--- src/rtl/adc_interface_pkg.sv ---
// Shared frame timing constants and FSM state type for the ADC serial interface.
// Optional build macro ADC_TEST_PATTERN_EN is consumed by adc_deserializer.
package adc_interface_pkg;

   localparam int FRAME_CYCLES = 210;
   localparam int CONV_CYCLES  = 140;
   localparam int SCK_PERIOD   = 4;
   localparam int DATA_W       = 16;

   localparam int CNT_W    = $clog2(FRAME_CYCLES);
   localparam int SCK_PH_W = $clog2(SCK_PERIOD);

   localparam logic [CNT_W-1:0] FRAME_LAST = CNT_W'(FRAME_CYCLES - 1);
   localparam logic [CNT_W-1:0] READ_START = CNT_W'(CONV_CYCLES);
   localparam logic [CNT_W-1:0] READ_END   = CNT_W'(CONV_CYCLES + DATA_W * SCK_PERIOD);
   // The word is complete one cycle before the READ window closes.
   localparam logic [CNT_W-1:0] LOAD_CYCLE = CNT_W'(CONV_CYCLES + DATA_W * SCK_PERIOD - 1);

   localparam logic [SCK_PH_W-1:0] SCK_HIGH_PH = SCK_PH_W'(SCK_PERIOD / 2);

   typedef enum logic [1:0] {
      CONV,
      READ,
      WAIT
   } adc_state_t;

endpackage

--- src/rtl/adc_deserializer.sv ---
// MSB-first shift register plus output word latch for the ADC serial stream.
// With ADC_TEST_PATTERN_EN defined, sdo is ignored and a strobe counter is latched instead.
module adc_deserializer
   import adc_interface_pkg::*;
(
   input  logic              clk,
   input  logic              rst_n,
   input  logic              sample_en,
   input  logic              load_en,
   input  logic              sdo,
   output logic [DATA_W-1:0] word
);

   logic [DATA_W-1:0] word_reg;

`ifdef ADC_TEST_PATTERN_EN
   logic [DATA_W-1:0] pattern_reg;
   logic              unused_inputs;

   assign unused_inputs = &{1'b0, sample_en, sdo};

   always_ff @(posedge clk or negedge rst_n) begin
      if (!rst_n) begin
         pattern_reg <= '0;
         word_reg    <= '0;
      end else if (load_en) begin
         word_reg    <= pattern_reg;
         pattern_reg <= pattern_reg + 1'b1;
      end
   end
`else
   logic [DATA_W-1:0] shift_reg;

   always_ff @(posedge clk or negedge rst_n) begin
      if (!rst_n) begin
         shift_reg <= '0;
         word_reg  <= '0;
      end else begin
         if (sample_en) begin
            shift_reg <= {shift_reg[DATA_W-2:0], sdo};
         end
         if (load_en) begin
            word_reg <= shift_reg;
         end
      end
   end
`endif

   assign word = word_reg;

endmodule

--- src/rtl/adc_interface.sv ---
// ADC conversion/readout sequencer: 210-cycle frame, CNV pulse, 16-bit SCK burst, word strobe.
// Build macro ADC_TEST_PATTERN_EN (see adc_deserializer) replaces sdo data with a counter.
module adc_interface
   import adc_interface_pkg::*;
(
   input  logic              clk210_p,
   input  logic              reset_p,
   output logic              cnv_p,
   output logic              sck_p,
   input  logic              sdo_p,
   output logic              adc_data_received_p,
   output logic [DATA_W-1:0] adc_data_in_p
);

   logic                running_reg;
   logic [CNT_W-1:0]    frame_cnt_reg;
   logic [CNT_W-1:0]    frame_cnt_next;
   adc_state_t          state_reg;
   logic                cnv_reg;
   logic                sck_reg;
   logic                strobe_reg;
   logic                in_read_next;
   logic [SCK_PH_W-1:0] sck_phase_next;
   logic                sample_en;
   logic                load_en;

   // The first edge after reset lands on cycle 0 instead of advancing past it.
   always_comb begin
      if (!running_reg || frame_cnt_reg == FRAME_LAST) begin
         frame_cnt_next = '0;
      end else begin
         frame_cnt_next = frame_cnt_reg + 1'b1;
      end
   end

   // Outputs are registered, so all decode looks at the cycle being entered.
   assign in_read_next   = (frame_cnt_next >= READ_START) && (frame_cnt_next < READ_END);
   assign sck_phase_next = frame_cnt_next[SCK_PH_W-1:0] - READ_START[SCK_PH_W-1:0];
   assign sample_en      = in_read_next && (sck_phase_next == SCK_HIGH_PH);
   assign load_en        = (frame_cnt_next == LOAD_CYCLE);

   always_ff @(posedge clk210_p or negedge reset_p) begin
      if (!reset_p) begin
         running_reg   <= 1'b0;
         frame_cnt_reg <= '0;
         state_reg     <= CONV;
         cnv_reg       <= 1'b0;
         sck_reg       <= 1'b0;
         strobe_reg    <= 1'b0;
      end else begin
         running_reg   <= 1'b1;
         frame_cnt_reg <= frame_cnt_next;
         strobe_reg    <= load_en;
         case (state_reg)
            CONV: begin
               if (frame_cnt_next == READ_START) begin
                  state_reg <= READ;
                  cnv_reg   <= 1'b0;
                  sck_reg   <= 1'b0;
               end else begin
                  cnv_reg   <= 1'b1;
                  sck_reg   <= 1'b0;
               end
            end
            READ: begin
               cnv_reg <= 1'b0;
               if (frame_cnt_next == READ_END) begin
                  state_reg <= WAIT;
                  sck_reg   <= 1'b0;
               end else begin
                  sck_reg   <= (sck_phase_next >= SCK_HIGH_PH);
               end
            end
            default: begin
               sck_reg <= 1'b0;
               if (frame_cnt_next == '0) begin
                  state_reg <= CONV;
                  cnv_reg   <= 1'b1;
               end else begin
                  cnv_reg   <= 1'b0;
               end
            end
         endcase
      end
   end

   adc_deserializer u_deserializer (
      .clk       (clk210_p),
      .rst_n     (reset_p),
      .sample_en (sample_en),
      .load_en   (load_en),
      .sdo       (sdo_p),
      .word      (adc_data_in_p)
   );

   assign cnv_p               = cnv_reg;
   assign sck_p               = sck_reg;
   assign adc_data_received_p = strobe_reg;

endmodule

--- config.mk ---
export PLATFORM = asap7
export DESIGN_NAME = adc_interface
export DESIGN_NICKNAME = d
export VERILOG_FILES = /design/src/rtl/adc_interface_pkg.sv /design/src/rtl/adc_deserializer.sv /design/src/rtl/adc_interface.sv
export SDC_FILE = /design/constraint.sdc
export NUM_CORES = 1
export LEC_CHECK = 0
export BUFFER_PORTS_ARGS = -buffer_cell BUFx4_ASAP7_75t_R
export CORE_MARGIN = 1
export CORE_UTILIZATION = 50
export CORNER = BC
export DETAILED_ROUTE_END_ITERATION = 7
export GPL_ROUTABILITY_DRIVEN = 0
export PLACE_DENSITY = 0.81
export SYNTH_ARGS = -nofsm -noshare
export SYNTH_HDL_FRONTEND = slang
export SYNTH_SLANG_ARGS = --single-unit
--- constraint.sdc ---
# times in ps, capacitances in fF
create_clock -name clk210_p -period 280 [get_ports clk210_p]
set_input_delay 0 -clock clk210_p [delete_from_list [all_inputs] [get_ports clk210_p]]
set_output_delay 0 -clock clk210_p [all_outputs]
set_load 3 [all_outputs]
# ---- Word-level counts from Yosys, hierarchy flattened
# Index checks and enable logic that the tools add are counted.
dict set report totals {
  regBits 46
  input_bits 3
  wordCells 38
}
dict set report classes {
  addsub 1
  n_lt_le_gt_ge 3
  eq_ne 8
  mux 10
  reduce_logical 8
}
# cell count
set ops {}
lappend ops {{== test 8 bit, second input constant} 4}
lappend ops {{adder 8 x 1 -> 8 bit, second input constant} 1}
lappend ops {{>= comparator 8 bit, second input constant} 1}
lappend ops {{logical NOT 8 bit} 1}
lappend ops {{less-than comparator 8 bit, second input constant} 1}
lappend ops {{2-to-1 mux 8 bit} 1}
lappend ops {{2-to-1 mux 2 bit} 3}
lappend ops {{2-to-1 mux 1 bit} 4}
lappend ops {{!= test 2 bit, second input constant} 2}
lappend ops {{case mux 2 bit (2 select lines)} 1}
lappend ops {{AND reduction 3 bit} 1}
lappend ops {{nonzero test 3 bit} 1}
lappend ops {{== test 2 x 1 -> 1 bit, second input constant} 1}
lappend ops {{== test 2 bit, second input constant} 1}
lappend ops {{>= comparator 2 bit, second input constant} 1}
lappend ops {{logical AND 1 bit} 2}
lappend ops {{logical NOT 2 bit} 1}
lappend ops {{case mux 1 bit (2 select lines)} 1}
lappend ops {{logical NOT 1 bit} 1}
lappend ops {{logical OR 1 bit} 1}

# ---- Depth between registers and ports, before layout
# Gate-level depths: netlist of the first run.
dict set report logic_depth {
  word_depth 6
  depth_mapped 9
  depth_no_buf 7
}

# ---- Hierarchy
# A second synthesis of the first run with hierarchy kept.
dict set report unflattened {
  hier_cells 220
  area_unflattened_um2 32.615
}
# mod n_inst cells_each area_each_um2 seq_area_each_um2
set modules_own_cells {}
lappend modules_own_cells {adc_deserializer 1 136 20.864 12.131}
lappend modules_own_cells {adc_interface 1 84 11.751 5.307}

# ---- Worst setup path after synthesis of the first run
# OpenSTA, ideal clock, no wires.
dict set report synth_path {
  path_kind {register to register}
  start {register frame_cnt_reg[1]}
  end {register u_deserializer.word_reg[10], in the netlist u_deserializer.word[10]}
  setup_time_ps 14.7
  arrival_ps 245.7
  t_required_ps 265.3
  setup_slack_ps 19.6
  path_stages_with_launch 10
  period_less_slack_ps 260.4
  cell_sequence {DFFASRHQNx1 > BUFx6f > OR5x2 > NOR2x2 > XNOR2x2 > NAND3x2 > NOR3x1 > BUFx3 > NAND2x1 > OA21x2}
}
dict set report synth_between {
  elab_chain_cells 4
  word_cells_on_any_way 5
  classes_between {1 x add/sub; 2 x eq/ne; 1 x mux; 1 x reduce/logical}
}
# element line_no
set synth_lines {}
lappend synth_lines {{start, declared} adc_interface.sv:16} ;# logic [CNT_W-1:0] frame_cnt_reg;
lappend synth_lines {{start signal, assigned} adc_interface.sv:52} ;# frame_cnt_reg <= frame_cnt_next;
lappend synth_lines {{parallel branches: the longest is 2 deep, another holds adder 8 x 1 -> 8 bit} n/a}
lappend synth_lines {{2-to-1 mux 8 bit (*)} adc_interface.sv:29} ;# if (!running_reg || frame_cnt_reg == FRAME_LAST) begin
lappend synth_lines {{== test 8 bit (*)} adc_interface.sv:40} ;# assign load_en = (frame_cnt_next == LOAD_CYCLE);
lappend synth_lines {{end signal, assigned} adc_deserializer.sv:43} ;# word_reg <= shift_reg;
lappend synth_lines {{end, declared} adc_deserializer.sv:14} ;# logic [DATA_W-1:0] word_reg;
# Every way passes the cells marked *.
# A chain may end at the register's enable or synchronous reset.

# ---- Final worst setup path of the first run
dict set report layout_path {
  start {register frame_cnt_reg[1]}
  end {register u_deserializer.shift_reg[7]}
}
dict set report layout_between {
  elab_chain_cells 6
  word_cells_on_any_way 9
  classes_between {1 x add/sub; 2 x order compare; 2 x eq/ne; 1 x mux; 3 x reduce/logical}
}
# element line_no
set layout_lines {}
lappend layout_lines {{parallel branches: the longest is 2 deep, another holds adder 8 x 1 -> 8 bit} n/a}
lappend layout_lines {{2-to-1 mux 8 bit (*)} adc_interface.sv:29}
lappend layout_lines {{>= comparator 8 bit / less-than comparator 8 bit (equally long branches)} adc_interface.sv:37} ;# assign in_read_next = (frame_cnt_next >= READ_START) && (frame_cnt_next < READ_END);
lappend layout_lines {{logical AND 1 bit} adc_interface.sv:37}
lappend layout_lines {{logical AND 1 bit (*)} adc_interface.sv:39} ;# assign sample_en = in_read_next && (sck_phase_next == SCK_HIGH_PH);
lappend layout_lines {{end signal, assigned} adc_deserializer.sv:40} ;# shift_reg <= {shift_reg[DATA_W-2:0], sdo};
lappend layout_lines {{end, declared} adc_deserializer.sv:32} ;# logic [DATA_W-1:0] shift_reg;
# Marked as above.

==> flow_metrics.py, run 1 <==
metrics = {
    "routing": {
        "dr_wl_m3_um": 255,
        "vias": 1952,
        "drt_drc_violations_left": 0,
        "wirelength_um": 472,
        "wl_m2_um": 168,
        "drtIter0Drc": 46,
        "drt_first_pass_iters": 2,
        "vias_per_cell": 5.76,
        "route.m4.wl_um": 38,
        "ant_nets": 0,
        "avgRoutedWirePerCell_um": 1.39,
    },
    "die": {
        "design.core.area_um2": 62.6,
        "dieArea_um2": 101,
        "dieWidth_um": 10.0,
        "initial_core_util_pct": 51.7,
        "num_rows": 29,
        "die_h_um": 10.0,
        "io_pins": 22,
    },
    "worst_setup_path": {
        "cp.required_ps": 307,
        "critPathCaptureType": "register",
        "start_kind": "register",
        "worstPathMaxFanout": 9,
        "worstSetupPathType": "register to register",
        "cp.arrival_ps": 296,
    },
    "finish": {
        "layout.nets": 283,
        "syn2layout_area_growth_pct": 20.5,
        "utilization_pct": 62.3,
        "drive_above_1_share_pct": 32.7,
        "layout_commonest_cell": "TIEHIx1",
        "antenna_cells": 0,
        "multi_input_area_um2": 12.6,
        "layout_common_cells": "TIEHIx1, DFFASRHQNx1, OA21x2, INVx1, BUFx4",
        "nFillCells": 327,
        "final_cells": 339,
        "area.sequential_um2": 17.4,
    },
    "sta": {
        "finalHoldViolations": 0,
        "setup_viol": 0,
        "min_period_ps": 269,
        "setup_tns_ps": 0,
        "fmax_mhz": 3710,
        "relSlewSlack_pct": 53.8,
        "rsz0062_at_grt": "no",
        "slew_violations": 0,
        "fin_ws_ps": 10.7,
        "final.setup_skew_ps": 3.66,
        "period_share_pct": 96.2,
        "worstMarginPinSlew_ps": 148,
        "timing.hold.ws_ps": 8.98,
    },
    "logic_synthesis": {
        "syn_area_um2": 32.3,
        "yosysWarnings": 1,
        "ys_seq_area_share_pct": 53.9,
        "synth-seq-cells": 46,
        "synth.avg_cell_area_um2": 0.159,
        "synth.distinct_cells": 29,
        "synth_cells": 204,
    },
    "run_status": {
        "status": "complete, no violations",
    },
    "placed_design": {
        "place_ws_ps": 12.6,
        "io_buffers": 21,
        "place_inst": 326,
        "post-dp-hpwl_um": 355,
    },
    "clock_network": {
        "clk_path_buf_depth": 2,
        "cts_max_level": 2,
        "insertion_delay_ps": 40,
        "clock_sinks": 46,
        "cts_tree": "done",
        "root_buffer": "BUFx2",
        "cts_buffers": 5,
        "clkTransAtPathRegs_ps": 28,
    },
    "job": {
        "cap_violations": 0,
    },
    "grt": {
        "grt_pass1_vias": 1844,
        "grtUsageTotal_pct": 6.11,
        "grt_overflow": 0,
        "grt_pass1_wl_um": 795,
        "grt_max_degree": 47,
    },
    "min_path": {
        "hold_class": "primary input to register",
    },
    "power_and_ir_drop": {
        "leakagePower_nw": 20.3,
        "power_density_nw_per_um2": 7880,
        "max-vdd-ir-drop_v": 0.00268,
    },
}
==> synthesized netlist by cell type <==
cell type	count	area, um^2
AO21x1	5	0.437
NOR2x2	3	0.437
NAND2x1	20	1.75
AOI21x1	18	2.10
BUFx2	2	0.146
DFFASRHQNx1	46	17.4
BUFx3	3	0.262
OR5x1	2	0.233
OR2x2	2	0.175
BUFx12f	1	0.262
AND3x2	1	0.102
NOR3x2	1	0.292
AND4x1	2	0.204
OA211x2	1	0.117
XNOR2x2	2	0.321
AND3x1	7	0.612
OR3x1	2	0.175
BUFx6f	2	0.292
AND2x2	7	0.612
OAI21x1	3	0.350
OR5x2	1	0.131
NOR3x1	1	0.160
AO32x2	1	0.131
OR4x1	1	0.102
NOR2x1	6	0.525
OA21x2	33	3.37
TIEHIx1	1	0.0437
NAND3x2	1	0.292
INVx1	29	1.27
==> stage by stage <==
step / area, um^2 / total power, mW
2_1_floorplan: 34.4 / 0.160
4_1_cts: 38.8 / 0.308
3_3_place_gp: 37.7 / 0.165
5_1_grt: 39.0 / 0.317
6_report: 39.0 / 0.307
3_5_place_dp: 37.7 / 0.165
==> routing by layer <==
layer / vias up / track usage [%] / share of wire (%)
M7: - / 0 / 0
M1: 768 / - / -
M3: 81 / 13.3 / 54
M4: 15 / 2.00 / 8.1
M2: 1088 / 12.7 / 36
M5: 0 / 1.70 / 2.1
M6: 0 / 0 / 0
==> area by class of cell <==
| type | count | share of cell area, % |
|---|---|---|
| timing repair buffer | 31 | 7.78 |
| sequential | 46 | 44.8 |
| inverter | 29 | 3.26 |
| clock buffer | 8 | 2.17 |
| tap | 58 | 4.34 |
| multi-input combinational | 120 | 32.4 |
| tie | 47 | 5.28 |
==> kinds of logic (layout without fill, tap and decap cells) <==
group	count (synthesis)	after routing	synth area share (%)
other cells	1	47	0.135
compound gates	61	61	20.1
simple gates	57	57	17.9
flops	46	46	53.9
buf+inv	37	68	6.90
xor+xnor	2	2	0.992
==> where the power goes <==
part           switching [mW]  internal, mW
combinational          0.0160       0.00601
clock                  0.0750        0.0690
sequential            0.00243         0.139
total                  0.0934         0.214
==> path summary, 6_finish.rpt <==
path / from / endpoint / slack [ps] / cells after the start
worst max-delay path: frame_cnt_reg[1] / u_deserializer.shift_reg[7] / 11 / 8
worst min-delay path: sdo_p / u_deserializer.shift_reg[0] / 9 / 4
worst max register to register: frame_cnt_reg[1] / u_deserializer.shift_reg[7] / 11 / 8
worst min register to register: u_deserializer.shift_reg[15] / u_deserializer.shift_reg[15] / 42 / 1
max in group asynchronous: reset_p / u_deserializer.word[1] / 236 / 3
min in group asynchronous: reset_p / running_reg / 11 / 3
==> worst max-delay path, cell delays in order (launching register included) <==
cell and delay (ps):
DFFASRHQNx1 59, OR5x2 52, NOR2x2 15, XNOR2x2 31
NAND3x2 19, NOR3x2 22, BUFx3 24, OA21x2 20
AOI21x1 9
==> repair_timing <==
action | CTS | global route
setup buffers | 0 | 2
resized for setup | 0 | 0
endpoints found under the hold margin | 47 | 0
endpoints found under the setup margin | 0 | 5
hold buffers | 3 | 0
(Power assumes the default switching activity.)
==> inputs of run 2 (changes only) <==
- CELL_PAD_IN_SITES_DETAIL_PLACEMENT: default -> 0
- CELL_PAD_IN_SITES_GLOBAL_PLACEMENT: default -> 1
- CORE_UTILIZATION: 50 -> 49
- PLACE_DENSITY: 0.81 -> 0.91
==> flow_metrics.py, run 2 (synthesis gave the netlist of run 1 again) <==
metrics = {
    "run_status": {
        "status": "complete, no violations",
    },
    "finish": {
        "drive_above_1_share_pct": 32.7,
        "layout_common_cells": "TIEHIx1, DFFASRHQNx1, OA21x2, INVx1, BUFx4",
        "nFillCells": 343,
        "multi_input_area_um2": 12.6,
        "postLayoutCellArea_um2": 39.0,
        "antenna_cells": 0,
        "final_cells": 339,
        "area.sequential_um2": 17.4,
        "layout_commonest_cell": "TIEHIx1",
        "layout.nets": 283,
        "syn2layout_area_growth_pct": 20.5,
    },
    "job": {
        "cap_violations": 0,
    },
    "min_path": {
        "hold_class": "primary input to register",
        "min_from": "sdo_p",
        "hold_end": "u_deserializer.shift_reg[0]",
        "min_path_cells": 4,
    },
    "worst_setup_path": {
        "timing.rr.end": "u_deserializer.word[3]",
        "cp.required_ps": 308,
        "start_kind": "register",
        "path_cells": "OR5x2 > NOR2x2 > XNOR2x2 > NAND3x2 > NOR3x1 > BUFx6f > NAND2x1 > OA21x2",
        "worst_path_max_delay_cell": "DFFASRHQNx1",
        "critPathCaptureType": "register",
        "critical_path_buf_inv_count": 1,
        "r2r_start": "frame_cnt_reg[2]",
        "crit_path_max_incr_delay_ps": 59,
        "reg2reg_depth": 8,
        "cp.arrival_ps": 301,
        "rrSetupSlack_ps": 7,
        "cp_top_family": "simple AND/OR/NAND/NOR gates",
        "worstPathMaxFanout": 33,
        "worstSetupPathType": "register to register",
    },
    "clock_network": {
        "cts_tree": "done",
        "clkTransAtPathRegs_ps": 31,
        "clk_path_buf_depth": 2,
        "insertion_delay_ps": 41,
        "cts_max_level": 2,
        "root_buffer": "BUFx2",
        "cts_buffers": 5,
        "clock_sinks": 46,
        "cts_resized": 0,
    },
    "placed_design": {
        "place_ws_ps": 22.9,
        "io_buffers": 21,
        "dpl_cell_area_um2": 37.9,
        "place_inst": 328,
        "post-dp-hpwl_um": 345,
    },
    "sta": {
        "finalHoldViolations": 0,
        "worstMarginPinSlew_ps": 143,
        "rsz0062_at_grt": "no",
        "setup_viol": 0,
        "min_period_ps": 273,
        "period_share_pct": 97.5,
        "setup_tns_ps": 0,
        "relSlewSlack_pct": 55.2,
        "final.setup_skew_ps": 4.32,
        "fmax_mhz": 3660,
        "slew_violations": 0,
        "fin_ws_ps": 6.98,
    },
    "die": {
        "die_h_um": 10.1,
        "num_rows": 29,
        "design.core.area_um2": 63.0,
        "initial_core_util_pct": 51.3,
        "dieWidth_um": 10.1,
        "dieArea_um2": 102,
        "io_pins": 22,
    },
    "grt": {
        "grt_overflow": 0,
        "grtUsageTotal_pct": 6.02,
        "grt_pass1_vias": 1838,
        "grt_pass1_wl_um": 791,
        "grt_max_degree": 47,
    },
    "routing": {
        "drt_drc_violations_left": 0,
        "vias": 1963,
        "wirelength_um": 465,
        "vias_per_cell": 5.79,
        "ant_nets": 0,
        "avgRoutedWirePerCell_um": 1.37,
        "drtIter0Drc": 28,
        "drt_first_pass_iters": 2,
    },
    "power_and_ir_drop": {
        "leakagePower_nw": 20.4,
        "power_density_nw_per_um2": 7930,
        "max-vdd-ir-drop_v": 0.00246,
    },
}
run 2: worst max-delay path by stage:
stage | startpoint | to | depth (start not counted)
final | frame_cnt_reg[2] | u_deserializer.word[3] | 8
after global routing | frame_cnt_reg[0] | u_deserializer.word[4] | 8
after CTS | frame_cnt_reg[0] | u_deserializer.word[1] | 8
after detailed placement | frame_cnt_reg[0] | u_deserializer.word[7] | 8
after global placement | frame_cnt_reg[0] | u_deserializer.shift_reg[3] | 8
after floorplan | frame_cnt_reg[1] | u_deserializer.word[10] | 9
run 2: area by class of cell:
cell class / count / area share, %
Timing Repair Buffer: 31 / 7.78
Clock buffer: 7 / 1.98
Clock inverter: 1 / 0.224
Tie cell: 47 / 5.27
Tap cell: 58 / 4.34
Multi-Input combinational cell: 120 / 32.4
Sequential cell: 46 / 44.7
Inverter: 29 / 3.25
run 2: metrics by stage:
stage	utilization (%)	power, mW	hold slack [ps]
floorplan	-	0.160	-16.9
global placement	60.1	0.166	17.5
detailed placement	60.1	0.166	17.9
CTS	61.9	0.311	7.79
global route	61.9	0.319	6.51
finish	61.9	0.309	8.75
run 2: worst reg2reg max path, delay by kind of cell (launching register included):
kind | cells | stage delay (ps)
AOI/OAI and AO/OA | 1 | 17
xor gates and xnor gates | 1 | 31
buffers and inverters | 1 | 21
DFF | 1 | 59
and+or+nand+nor | 5 | 132
run 2: repair_timing:
action / CTS / global route
hold endpoints to repair: 47 / 0
setup buffers: 0 / 0
hold buffers: 3 / 0
run 2: layer usage:
layer | wire length (um) | vias up | track usage (%)
M1 | - | 768 | -
M5 | 10 | 0 | 1.61
M4 | 30 | 15 | 2.23
M7 | 0 | - | 0
M2 | 171 | 1120 | 12.5
M6 | 0 | 0 | 0
M3 | 252 | 60 | 12.9
run 2: where the power goes:
part | total, mW | switching [mW] | internal [mW]
registers | 0.141 | 0.00194 | 0.139
logic | 0.0217 | 0.0162 | 0.00550
clock network | 0.147 | 0.0798 | 0.0671
==> inputs of run 3 (changes only) <==
- CORE_UTILIZATION: 49 -> 50
- CTS_BUF_LIST: default -> BUFx4_ASAP7_75t_R
- PLACE_DENSITY: 0.91 -> 0.93
- SYNTH_HIERARCHICAL: default -> 1
- SYNTH_MINIMUM_KEEP_SIZE: default -> 0
==> flow_metrics.py, run 3 <==
metrics = {
    "run_status": {
        "status": "complete, no violations",
    },
    "min_path": {
        "min_from": "sdo_p",
        "hold_class": "primary input to register",
        "min_path_cells": 5,
    },
    "routing": {
        "drtIter0Drc": 55,
        "wirelength_um": 460,
        "drt_drc_violations_left": 0,
        "ant_nets": 0,
        "dr_wl_m3_um": 238,
        "vias_per_cell": 5.72,
        "highest_layer": "M5",
        "route.m4.wl_um": 39,
        "vias": 1989,
        "drt_first_pass_iters": 2,
        "avgRoutedWirePerCell_um": 1.32,
        "wl_m2_um": 167,
    },
    "placed_design": {
        "post-dp-hpwl_um": 331,
        "place_inst": 335,
        "io_buffers": 21,
        "dpl_cell_area_um2": 37.1,
    },
    "finish": {
        "layout_common_cells": "TIEHIx1, DFFASRHQNx1, INVx1, NAND2x1, OA21x2",
        "final_cells": 348,
        "antenna_cells": 0,
        "drive_above_1_share_pct": 28.3,
        "syn2layout_area_growth_pct": 17.2,
        "postLayoutCellArea_um2": 38.2,
        "layout.nets": 292,
        "layout_commonest_cell": "TIEHIx1",
    },
    "sta": {
        "min_period_ps": 264,
        "finalHoldViolations": 0,
        "final.setup_skew_ps": 2.57,
        "slew_violations": 0,
        "worstMarginPinSlew_ps": 150,
        "timing.hold.ws_ps": 9.72,
        "relSlewSlack_pct": 53.1,
        "fmax_mhz": 3790,
        "setup_tns_ps": 0,
        "rsz0062_at_grt": "no",
        "setup_viol": 0,
        "period_share_pct": 94.1,
    },
    "clock_network": {
        "cts_tree": "done",
        "clkTransAtPathRegs_ps": 19,
        "clk_path_buf_depth": 2,
        "cts_setup_buffers": 0,
        "cts_max_level": 2,
        "clock_sinks": 46,
        "root_buffer": "BUFx4",
        "insertion_delay_ps": 43,
        "cts_buffers": 5,
    },
    "logic_synthesis": {
        "syn_area_um2": 32.6,
        "yosysTopAreaCellShare_pct": 53.5,
        "synth_area_leaders": "DFFASRHQNx1, OA21x2, NAND2x1, INVx1, BUFx6f",
        "synth_area_leader_cell": "DFFASRHQNx1",
        "synth_most_common_cell": "DFFASRHQNx1",
        "yosysWarnings": 33,
        "synth.distinct_cells": 29,
        "async_flop_share_pct": 100,
        "ys_seq_area_share_pct": 53.5,
        "synthTopCellsByCount": "DFFASRHQNx1, INVx1, NAND2x1",
        "synth-seq-cells": 46,
        "synth_cells": 220,
        "synth_flop_cell": "DFFASRHQNx1",
        "synth.avg_cell_area_um2": 0.148,
    },
    "power_and_ir_drop": {
        "power_density_nw_per_um2": 7920,
        "leakagePower_nw": 20.3,
        "max-vdd-ir-drop_v": 0.00247,
    },
    "die": {
        "dieWidth_um": 10.1,
        "design.core.area_um2": 63.0,
        "io_pins": 22,
        "die_h_um": 10.1,
        "dieArea_um2": 102,
        "num_rows": 29,
        "initial_core_util_pct": 51.8,
    },
    "grt": {
        "grt_pass1_vias": 1838,
        "grt_max_degree": 47,
        "grt_overflow": 0,
        "grt_pass1_wl_um": 787,
        "grtUsageTotal_pct": 6.02,
    },
    "worst_setup_path": {
        "cp.required_ps": 310,
        "start_kind": "register",
        "worstSetupPathType": "register to register",
        "critPathCaptureType": "register",
        "rrSetupSlack_ps": 16,
        "reg2reg_depth": 8,
        "worstPathMaxFanout": 33,
        "r2r_start": "frame_cnt_reg[0]",
        "cp-startpoint": "frame_cnt_reg[0]",
        "cp.arrival_ps": 294,
    },
    "job": {
        "cap_violations": 0,
    },
}
## run 3: cell types whose count changed after synthesis, moves of 3 or more
cell / previous run / this run
BUFx6f: 2 / 6
NOR2x2: 3 / 0
AOI21x1: 18 / 3
NAND2x1: 20 / 33
INVx1: 29 / 45
## run 3: worst max-delay path, cell delays in order, from the launching register on
cell and delay, ps:
DFFASRHQNx1 52, OR5x1 52, NOR3x1 26, NOR2x1 17, AND2x2 18, AND5x1 18
BUFx6f 19, NAND2x1 16, OA21x2 17
## run 3: kinds of logic after synthesis
| group | share of synthesized area [%] |
|---|---|
| other | 0.268 |
| and+or+nand+nor | 18.3 |
| xor gates and xnor gates | 1.48 |
| buffers and inverters | 11.8 |
| DFF | 53.5 |
| AOI/OAI and AO/OA | 14.7 |
## run 3: per-stage QoR
stage | setup WS, ps | total power, mW | util, %
after global placement | 31.0 | 0.168 | 58.9
after floorplan | 31.4 | 0.164 | -
after CTS | 21.6 | 0.304 | 60.7
after global routing | 10.9 | 0.313 | 60.7
after detailed placement | 28.5 | 0.169 | 58.9
final | 16.4 | 0.303 | 60.7
## run 3: repair_timing
item,CTS,global route
hold buffers,5,0
gates resized for setup,0,0
endpoints found under the hold margin,47,0
## run 3: final timing paths
check / to
worst max-delay path: u_deserializer/word[2]
worst min-delay path: u_deserializer/shift_reg[0]
worst max register to register: u_deserializer/word[2]
worst min register to register: cnv_p
max in group asynchronous: u_deserializer/word[15]
min in group asynchronous: cnv_p
## run 3: final cells by class
type	count	area, um^2
tie	47	2.06
tap	58	1.69
inverter	45	1.97
sequential	46	17.4
timing repair buffer	31	3.06
clock buffer	6	0.612
multi-input combinational	113	11.2
clock inverter	2	0.160
fill	339	24.8
## run 3: where the power goes
| part | switching (mW) | leakage [nW] | internal (mW) |
|---|---|---|---|
| Combinational | 0.0173 | 15.1 | 0.00709 |
| Sequential | 0.00184 | 4.64 | 0.139 |
| Clock | 0.0818 | 0.571 | 0.0556 |
## run 3: per-layer routing
metal / vias to the layer above / GRT usage [%]
M7: - / 0
M6: 0 / 0
M5: 0 / 1.90
M4: 18 / 2.11
M3: 93 / 12.5
M2: 1103 / 12.9
M1: 775 / -
